### src/rtl/gain_update_sched.sv
// Round-robin scheduler for the PLL loop-filter gains (kp, ki, kd).
// Applies one signed increment at a time with clamping to [G_MIN, G_MAX].
// After each update it holds a settle interval before granting again.
//
// state  | meaning
// IDLE   | waiting for an unfrozen request; grants round-robin from rr_ptr
// APPLY  | one cycle; the latched increment is added and clamped
// SETTLE | down-counter runs to zero; requests wait
module gain_update_sched #(
  parameter int GAIN_W     = 8,
  parameter int SETTLE_CYC = 16,
  parameter int KP_INIT    = 12,
  parameter int KI_INIT    = 4,
  parameter int KD_INIT    = 0,
  parameter int G_MIN      = 3,
  parameter int G_MAX      = 128
) (
  input  logic              clk,
  input  logic              rst_n,
  input  logic [2:0]        req,
  input  logic [GAIN_W-1:0] inc_kp,
  input  logic [GAIN_W-1:0] inc_ki,
  input  logic [GAIN_W-1:0] inc_kd,
  input  logic              freeze,
  output logic [GAIN_W-1:0] kp,
  output logic [GAIN_W-1:0] ki,
  output logic [GAIN_W-1:0] kd,
  output logic [2:0]        ack,
  output logic [2:0]        sat_flag,
  output logic              busy
);

  localparam int SUM_W = GAIN_W + 2;
  localparam int CNT_W = (SETTLE_CYC > 1) ? $clog2(SETTLE_CYC) : 1;
  localparam logic signed [SUM_W-1:0] MIN_S    = SUM_W'(G_MIN);
  localparam logic signed [SUM_W-1:0] MAX_S    = SUM_W'(G_MAX);
  localparam logic [CNT_W-1:0]        CNT_LOAD = CNT_W'(SETTLE_CYC - 1);

  typedef enum logic [1:0] {IDLE = 2'd0, APPLY = 2'd1, SETTLE = 2'd2} state_t;

  state_t                   state, state_n;
  logic [1:0]               rr_ptr, sel_q, grant_idx;
  logic                     grant_vld;
  logic [GAIN_W-1:0]        inc_q, inc_sel, cur_gain, new_gain;
  logic signed [SUM_W-1:0]  sum;
  logic                     clamped;
  logic [CNT_W-1:0]         cnt;

  // Circular offset from the round-robin pointer (base <= 2, k <= 2).
  function automatic logic [1:0] wrap3(input logic [1:0] base, input int k);
    int s;
    s = int'(base) + k;
    if (s >= 3) s = s - 3;
    return 2'(s);
  endfunction

  // Pick the first requesting gain at or after rr_ptr; scanning backwards lets the nearest win.
  always_comb begin
    grant_vld = 1'b0;
    grant_idx = rr_ptr;
    for (int k = 2; k >= 0; k--) begin
      if (req[wrap3(rr_ptr, k)]) begin
        grant_vld = 1'b1;
        grant_idx = wrap3(rr_ptr, k);
      end
    end
  end

  // Increment of the gain being granted, and current value of the gain being applied.
  always_comb begin
    inc_sel  = inc_kd;
    cur_gain = kd;
    case (grant_idx)
      2'd0:    inc_sel = inc_kp;
      2'd1:    inc_sel = inc_ki;
      default: inc_sel = inc_kd;
    endcase
    case (sel_q)
      2'd0:    cur_gain = kp;
      2'd1:    cur_gain = ki;
      default: cur_gain = kd;
    endcase
  end

  // Widened signed add keeps a negative or overflowing result visible for the clamp.
  always_comb begin
    sum      = $signed({2'b00, cur_gain}) + $signed({{2{inc_q[GAIN_W-1]}}, inc_q});
    clamped  = 1'b0;
    new_gain = sum[GAIN_W-1:0];
    if (sum < MIN_S) begin
      clamped  = 1'b1;
      new_gain = GAIN_W'(G_MIN);
    end else if (sum > MAX_S) begin
      clamped  = 1'b1;
      new_gain = GAIN_W'(G_MAX);
    end
  end

  // State register.
  always_ff @(posedge clk or negedge rst_n) begin
    if (!rst_n) state <= IDLE;
    else        state <= state_n;
  end

  // Next-state logic.
  always_comb begin
    state_n = state;
    case (state)
      IDLE:    if (!freeze && grant_vld) state_n = APPLY;
      APPLY:   state_n = SETTLE;
      SETTLE:  if (cnt == '0) state_n = IDLE;
      default: state_n = IDLE;
    endcase
  end

  // Outputs decoded from state.
  always_comb begin
    busy = (state != IDLE);
  end

  // Grant latch, gain update, ack pulse and settle timer.
  always_ff @(posedge clk or negedge rst_n) begin
    if (!rst_n) begin
      kp       <= GAIN_W'(KP_INIT);
      ki       <= GAIN_W'(KI_INIT);
      kd       <= GAIN_W'(KD_INIT);
      ack      <= '0;
      sat_flag <= '0;
      rr_ptr   <= '0;
      sel_q    <= '0;
      inc_q    <= '0;
      cnt      <= '0;
    end else begin
      ack <= '0;
      case (state)
        IDLE: begin
          if (!freeze && grant_vld) begin
            sel_q <= grant_idx;
            inc_q <= inc_sel;
          end
        end
        APPLY: begin
          case (sel_q)
            2'd0: begin kp <= new_gain; sat_flag[0] <= clamped; ack <= 3'b001; end
            2'd1: begin ki <= new_gain; sat_flag[1] <= clamped; ack <= 3'b010; end
            default: begin kd <= new_gain; sat_flag[2] <= clamped; ack <= 3'b100; end
          endcase
          rr_ptr <= (sel_q == 2'd2) ? 2'd0 : sel_q + 2'd1;
          cnt    <= CNT_LOAD;
        end
        SETTLE: begin
          if (cnt != '0) cnt <= cnt - 1'b1;
        end
        default: ;
      endcase
    end
  end

endmodule

### config.mk
export PLATFORM = ihp-sg13g2
export DESIGN_NAME = gain_update_sched
export DESIGN_NICKNAME = d
export VERILOG_FILES = /design/src/rtl/gain_update_sched.sv
export SDC_FILE = /design/constraint.sdc
export NUM_CORES = 1
export LEC_CHECK = 0
export ABC_CLOCK_PERIOD_IN_PS = 2200
export BUFFER_PORTS_ARGS = -buffer_cell sg13g2_buf_4
export CELL_PAD_IN_SITES_DETAIL_PLACEMENT = 1
export CELL_PAD_IN_SITES_GLOBAL_PLACEMENT = 1
export CORE_MARGIN = 30
export CORE_UTILIZATION = 44
export DETAILED_ROUTE_END_ITERATION = 10
export PLACE_DENSITY_LB_ADDON = 0.1
export SETUP_SLACK_MARGIN = 0.5
export SLEW_MARGIN = 20
export SYNTH_ARGS = -nofsm -noshare
export SYNTH_HDL_FRONTEND = slang
export SYNTH_SLANG_ARGS = --single-unit
### constraint.sdc
create_clock -name clk -period 2.2 [get_ports clk]
set_input_delay 0.22 -clock clk [delete_from_list [all_inputs] [get_ports clk]]
set_output_delay 0.22 -clock clk [all_outputs]
set_load 0.02 [all_outputs]
* Word-level counts from Yosys, hierarchy flattened *
Cells that the tools add are included.

storage, ports and cells
  input port bits = 30
  output and inout bits = 31
  word-level logic and storage cells = 82
  register bits after elaboration = 48

operators by class
  bitwise logic cells = 1
  reductions and logical operators = 16
  add/sub/neg operators = 8
  magnitude comparators = 8
  mux-type cells = 29
  equality and inequality tests = 8

operators with widths
  kind                                                            number
  case mux 8 bit (2 select lines)                                 2
  2-to-1 mux 2 bit                                                9
  2-to-1 mux 8 bit                                                2
  AND reduction 2 bit                                             6
  adder 9 x 8 -> 10 bit                                           1
  greater-than comparator 10 x 9 -> 1 bit, second input constant  1
  less-than comparator 10 x 3 -> 1 bit, second input constant     1
  less-than comparator 2 x 3 -> 1 bit, second input constant      3
  2-to-1 mux 1 bit                                                8
  case mux 4 bit (2 select lines)                                 1
  binary-select mux 1 bit (select 2 bit)                          3
  == test 2 x 1 -> 1 bit, second input constant                   3
  >= comparator 3 x 2 -> 1 bit, second input constant             2
  zero test 2 bit                                                 3
  inequality test 2 bit, second input constant                    3
  case mux 2 bit (3 select lines)                                 1
  case mux 3 bit (2 select lines)                                 1
  subtractor 2 bit, second input constant                         3
  == test 2 bit, second input constant                            2
  zero test 4 bit                                                 1
  2-to-1 mux 4 bit                                                1
  nonzero test 2 bit                                              2
  nonzero test 4 bit                                              1
  subtractor 4 x 1 -> 4 bit, second input constant                1
  9 further kinds                                                 9

* Depth between registers and ports, before layout *
Gate-level depths: netlist (run 1).

  depth after elaboration = 11
  mapped depth = 13
  gate-level depth less buffers = 10

* Worst setup path after synthesis (run 1) *
Ideal clock, no wire load.

  kind = register to register
  start point = reg sel_q[0]
  end point = reg sat_flag[0]
  setup time = 0.118 ns
  data required time = 2.082 ns
  stages on the path, launching flop included = 12
  arrival = 1.865 ns
  setup slack = 0.217 ns
  path through = dfrbpq_1 > mux2_1 > o21ai_1 > or4_1 > a221oi_1 > nand3b_1 > nand3_1 > a21oi_2 > mux2_1 > a22oi_1 > buf_4 > mux2_1

between the ends
  longest elaborated chain between the ends = 6
  elaborated cells between the ends (all ways) = 9

RTL lines
  item                                                              RTL line  RTL
  start: declaration                                                42        logic [1:0] rr_ptr, sel_q, grant_idx;
  start signal: assignment                                          138       sel_q <= grant_idx;
  == test 2 x 1 -> 1 bit / zero test 2 bit (equally long branches)  78, 143
  case mux 8 bit (2 select lines)                                   78        case (sel_q)
  adder 9 x 8 -> 10 bit                                             87        sum = $signed({2'b00, cur_gain}) + $signed({{2{inc_q[GAIN_W-1]}}, inc_q});
  greater-than comparator 10 x 9 -> 1 bit                           93        end else if (sum > MAX_S) begin
  2-to-1 mux 1 bit                                                  93
  2-to-1 mux 1 bit                                                  90        if (sum < MIN_S) begin
  end signal: assignment                                            128       sat_flag <= '0;
  end signal: assignment                                            144       2'd0: begin kp <= new_gain; sat_flag[0] <= clamped; ack <= 3'b001; end
  end: declaration                                                  29        output logic [2:0] sat_flag,

Several ways; a longest one is shown, not always the timed one.
A chain may end at the register's enable or synchronous reset.

* Final worst setup path (run 1) *
Same ends and word-level chain as after synthesis.

==> flow_summary.ini, run 1 <==
[setup_path]
r2r_slack_ns = 0.09
crit_fanout = 7
r2r_start = sel_q[0]
crit_type = flip-flop to flip-flop
timing.rr.end = sat_flag[0]
critPathRequiredTime_ns = 2.32
crit_buf_inv = 3
reg2reg_depth = 13
crit_path_end_kind = flip-flop
max_stage_delay_ns = 0.28
arrival_ns = 2.23
cpMaxStageDelayCell = a221oi_1
startpoint_type = flip-flop
cp_top_family = compound AO/OA/AOI/OAI gates
worstPathCellList = buf_2 > and2_2 > or3_1 > a21o_1 > a221oi_1 > nand3b_1 > nand3_1 > buf_4 > a21oi_2 > mux2_1 > a22oi_1 > buf_2 > mux2_1

[clock_tree]
cts.clk_slew.worst_paths_ns = 0.05
clk_latency_ns = 0.24
h-tree-depth = 3
cts_root_buffer = buf_4
numCtsBuffers = 9
clk_path_buf_depth = 2
cts.sinks = 48
cts_tree = done

[final_layout]
n_antenna_cell = 0
final_cell_mix = 70 x buf_4, 44 x dfrbpq_1, 43 x nand2_1
layout-drive-gt1-share_pct = 21.7
final_common_cell = buf_4
final_util_pct = 57.7
final_area_um2 = 6660
area_growth_syn_to_layout_pct = 25.8
nets = 473

[routing]
drtIter0Drc = 133
dr.pass1.iters = 4
wl_mm = 12.5
route.antenna.remaining_nets = 0
wl_per_cell_um = 28.0
num_vias = 2743
avgViaCountPerCell = 6.15
drc = 0

[place]
gp_congestion = 0.529
dp_hpwl_mm = 10.2
placed_area_um2 = 6320
portBuffers = 60

[floorplan]
dieArea_um2 = 28800
core_region_area_um2 = 11500
io_pins = 61
tapCellCount = 0
rows = 28
die_x_um = 170
initial_utilization_pct = 45.9
die_y_um = 170

[sta]
fin_crit_sh_pct = 95.9
max_freq_mhz = 474
min_period_ns = 2.11
worst_pin_slew_ns = 0.544
drv_slew = 0
finalHoldViolCount = 0
rsz0062_at_grt = yes
finClkSkew_ns = 0.00857
drv_fanout = 0
setup_violations = 0
slew-limit-headroom_pct = 78.3

[hold_path]
hold_class = primary input to async pin

[yosys]
synthesis.nets = 365
ys_seq_elements = 48
synthMuxAreaShare_pct = 12.0
synth_largest_area_cell = dfrbpq_1
synth_xor_area_share_pct = 3.57
yosys.area_share.simple_pct = 20.5
syn_area_per_cell_um2 = 15.8
ys_warn_count = 1
synth_cell_types = 31
syn_area_um2 = 5290
synth_comb_area_leader = simple AND/OR/NAND/NOR gates
synth_area_leaders = dfrbpq_1 44%, mux2_1 12%, o21ai_1 7.2%
synth_compound_area_share_pct = 16.1
syn_inst = 335
synth_top_area_share_pct = 44.5
synth_seq_area_share_pct = 44.5

[global_routing]
grt_pass1_wl_mm = 19.3
grt_antenna_before_repair = 0
grt_usage_pct = 5.95
grt-ovfl-total = 0
grt_pass1_vias = 2846
grt_max_degree = 9

[status]
status = completed

[run]
max_cap_violations = 0
==> registers in the layout (all words and copies together) (netlist names), 3 cells and up <==
signal / flops
kd: 8
sat_flag: 3
inc_q: 8
cnt: 4
kp: 8
ki: 8
ack: 3
==> metrics by stage <==
stage / TNS, ns / setup WS [ns] / hold slack, ns / instances
detailed placement: 0 / 0.0421 / 0.285 / 416
floorplan: 0 / 0.275 / 0.281 / 335
global route: -0.0625 / -0.0183 / 0.140 / 446
CTS: 0 / 0.166 / 0.156 / 445
finish: 0 / 0.0900 / 0.166 / 446
global placement: 0 / 0.135 / 0.278 / 416
==> worst max-delay path by stage <==
| stage | start | end | slack [ns] | cells past startpoint |
|---|---|---|---|---|
| floorplan | sel_q[0] | kp[2] | 0.27 | 10 |
| global placement | sel_q[0] | sat_flag[2] | 0.14 | 13 |
| detailed placement | sel_q[0] | sat_flag[2] | 0.04 | 13 |
| CTS | sel_q[0] | sat_flag[0] | 0.17 | 13 |
| global route | sel_q[0] | kd[2] | -0.02 | 15 |
| finish | sel_q[0] | sat_flag[0] | 0.09 | 13 |
==> cell usage after synthesis (all sizes together) <==
cell,n
nand2,44
and4,3
nor2,28
nand3b,3
and2,5
inv,13
a22oi,4
nand2b,11
mux2,35
a21oi,29
a221oi,3
nor3,8
dfrbpq,48
or4,2
nor2b,6
a21o,9
or3,1
o21ai,42
xnor2,8
xor2,5
and3,2
or2,5
nand3,9
nand4,1
buf,11
==> cell families after synthesis <==
kind of cell           Yosys count
XOR/XNOR                        13
AO/OA/AOI/OAI                   87
multiplexers                    35
AND/OR/NAND/NOR                128
flip-flops                      48
buffers and inverters           24
==> layer usage <==
metal	GRT usage, %	vias up	routed length, um
Metal5	0	-	19
Metal3	9.56	60	5660
Metal2	14.7	1257	6490
Metal1	-	1422	-
Metal4	0.125	4	319
==> timing repair <==
| item | CTS | global route |
|---|---|---|
| pin swaps | 17 | 5 |
| hold buffers | 0 | 0 |
| setup buffers | 15 | 1 |
| gates resized for setup | 8 | 5 |
| setup endpoints to repair | 27 | 27 |
==> final cells by class <==
cell class | count | area (um2)
flip-flops and latches | 48 | 2360
inverters | 13 | 70.8
fillers | 767 | 4880
clock buffers | 14 | 167
repair buffers | 108 | 1260
multi-input cells | 263 | 2800
Power of run 1 is not shown: default switching activity piles up to over one toggle a cycle in this logic, so the estimate is an artifact.
==> run 2, diff against run 1 <==
--- a/config.mk
+++ b/config.mk
@@ -5,13 +5,14 @@
 export SDC_FILE = /design/constraint.sdc
 export NUM_CORES = 1
 export LEC_CHECK = 0
-export ABC_CLOCK_PERIOD_IN_PS = 2200
+export ABC_CLOCK_PERIOD_IN_PS = 1800
 export BUFFER_PORTS_ARGS = -buffer_cell sg13g2_buf_4
 export CELL_PAD_IN_SITES_DETAIL_PLACEMENT = 1
 export CELL_PAD_IN_SITES_GLOBAL_PLACEMENT = 1
 export CORE_MARGIN = 30
-export CORE_UTILIZATION = 44
+export CORE_UTILIZATION = 40
 export DETAILED_ROUTE_END_ITERATION = 10
+export GPL_TIMING_DRIVEN = 0
 export PLACE_DENSITY_LB_ADDON = 0.1
 export SETUP_SLACK_MARGIN = 0.5
 export SLEW_MARGIN = 20
==> constraint.sdc (replaced) <==
create_clock -name clk -period 1.8 [get_ports clk]
set_input_delay 0.18 -clock clk [delete_from_list [all_inputs] [get_ports clk]]
set_output_delay 0.18 -clock clk [all_outputs]
set_load 0.02 [all_outputs]
==> run 2 against run 1 <==
  * The run now ends with negative setup slack unresolved
  * Fmax decreased by 4.2%
  * Die area grew 6.4%
  * Via count rose by 6.4%
  * Non-clock buffer count rose by 30
  * Sequential share of layout area decreased by 1.9 points
  * Global-route usage rose by 0.073 points
  * Highest routed layer is now Metal4
==> flow_summary.ini, run 2 (synthesis results as in run 1) <==
[status]
violations = negative setup slack
status = finished with violations

[setup_path]
startpoint_type = flip-flop
crit_buf_inv = 7
crit_path_end_kind = flip-flop
crit_type = flip-flop to flip-flop
critPathRequiredTime_ns = 1.90
crit_fanout = 8
max_stage_delay_ns = 0.22
arrival_ns = 2.31
worstPathCellList = buf_2 > mux2_1 > o21ai_1 > or4_1 > a221oi_1 > buf_2 > nand3b_1 > buf_1 > nand3_1 > buf_4 > buf_8 > a221oi_1 > or2_1 > a22oi_1 > buf_4 > buf_8 > o21ai_1
cp_top_family = buffers and inverters
cpMaxStageDelayCell = dfrbpq_2

[floorplan]
initial_utilization_pct = 40.7
core_region_area_um2 = 13000
die_x_um = 175
rows = 30
io_pins = 61
tapCellCount = 0
dieArea_um2 = 30600
die_y_um = 175

[sta]
min_period_ns = 2.20
max_freq_mhz = 454
rsz0062_at_grt = yes
slew-limit-headroom_pct = 89.0
drv_fanout = 0
setup_ws_ns = -0.403
setup_violations = 27
finalHoldViolCount = 0
hold_ws_ns = 0.226
fin_crit_sh_pct = 122
drv_slew = 0
finClkSkew_ns = 0.0117
worst_pin_slew_ns = 0.277

[clock_tree]
numCtsBuffers = 9
cts_tree = done
h-tree-depth = 3
clk_path_buf_depth = 2
cts.clk_slew.worst_paths_ns = 0.05
clk_latency_ns = 0.24
cts_root_buffer = buf_4
cts.sinks = 48

[final_layout]
nets = 503
final_cell_mix = 74 x buf_4, 62 x buf_1, 44 x dfrbpq_1
final_common_cell = buf_4
fin_cells = 476
layout-drive-gt1-share_pct = 24.4
fillers = 908
n_antenna_cell = 0
area_growth_syn_to_layout_pct = 33.1

[place]
dp_cells = 413
portBuffers = 60
dp_slack_ns = -0.935
dp_hpwl_mm = 10.5
gp_congestion = 0.541

[routing]
num_vias = 2918
wl_per_cell_um = 29.4
route.antenna.remaining_nets = 0
avgViaCountPerCell = 6.13
drtIter0Drc = 130
wl_mm = 14.0
drc = 0
dr.pass1.iters = 4

[global_routing]
grt_max_degree = 9
grt-ovfl-total = 0
grt_antenna_before_repair = 0
grt_pass1_vias = 2982
grt_pass1_wl_mm = 20.9
grt_usage_pct = 6.03

[hold_path]
hold_class = primary input to flip-flop

[run]
max_cap_violations = 0
[run 2: cell types whose count changed in the layout (fill, tap and decap cells not counted), sizes merged]
cell,change
buf,+30
[run 2: worst paths after layout]
kind                                to        start  slack [ns]  cells past startpoint
setup / recovery                 kp[5]     sel_q[0]       -0.40                     17
hold / removal                inc_q[0]    inc_kd[0]        0.23                      4
setup reg to reg                 kp[5]     sel_q[0]       -0.40                     17
hold reg to reg            sat_flag[1]  sat_flag[1]        0.29                      2
max in group asynchronous        kp[5]        rst_n        0.86                      4
min in group asynchronous        kd[1]        rst_n        0.31                      2
[run 2: what timing repair did]
| item | CTS | global route |
|---|---|---|
| gates resized for setup | 30 | 11 |
| setup buffers | 36 | 13 |
| gates cloned | 0 | 0 |
| setup endpoints to repair | 42 | 40 |
| pin swaps | 28 | 12 |
| hold buffers | 0 | 0 |
[run 2: worst reg2reg max path, stage delays in order (launching register included)]
cell	delay [ns]
dfrbpq_2	0.22
buf_2	0.09
mux2_1	0.15
o21ai_1	0.08
or4_1	0.18
a221oi_1	0.15
buf_2	0.13
nand3b_1	0.09
buf_1	0.09
nand3_1	0.10
buf_4	0.11
buf_8	0.07
a221oi_1	0.16
or2_1	0.12
a22oi_1	0.07
buf_4	0.11
buf_8	0.08
o21ai_1	0.09
[run 2: per-layer routing]
metal | global-route usage [%] | vias up | wire length, um
Metal2 | 15.2 | 1376 | 7350
Metal5 | 0 | - | 0
Metal4 | 0 | 0 | 470
Metal1 | - | 1482 | -
Metal3 | 9.50 | 60 | 6160
[run 2: cell type report]
type | instances | area (um2) | area share, %
multi-input cells | 263 | 2850 | 40.4
flip-flops and latches | 48 | 2360 | 33.5
repair buffers | 127 | 1490 | 21.1
clock buffers | 14 | 167 | 2.37
plain buffers | 11 | 109 | 1.55
inverters | 13 | 72.6 | 1.03
[run 2: through the flow]
step                area [um2]  utilization (%)  TNS (ns)
floorplan                 5290                -     -1.53
global placement          6170             47.4    -11.87
detailed placement        6300             48.4    -19.46
CTS                       6900             53.0     -5.06
global route              7040             54.1    -12.76
finish                    7040             54.1     -8.22
Power of run 2 is left out for the same reason.
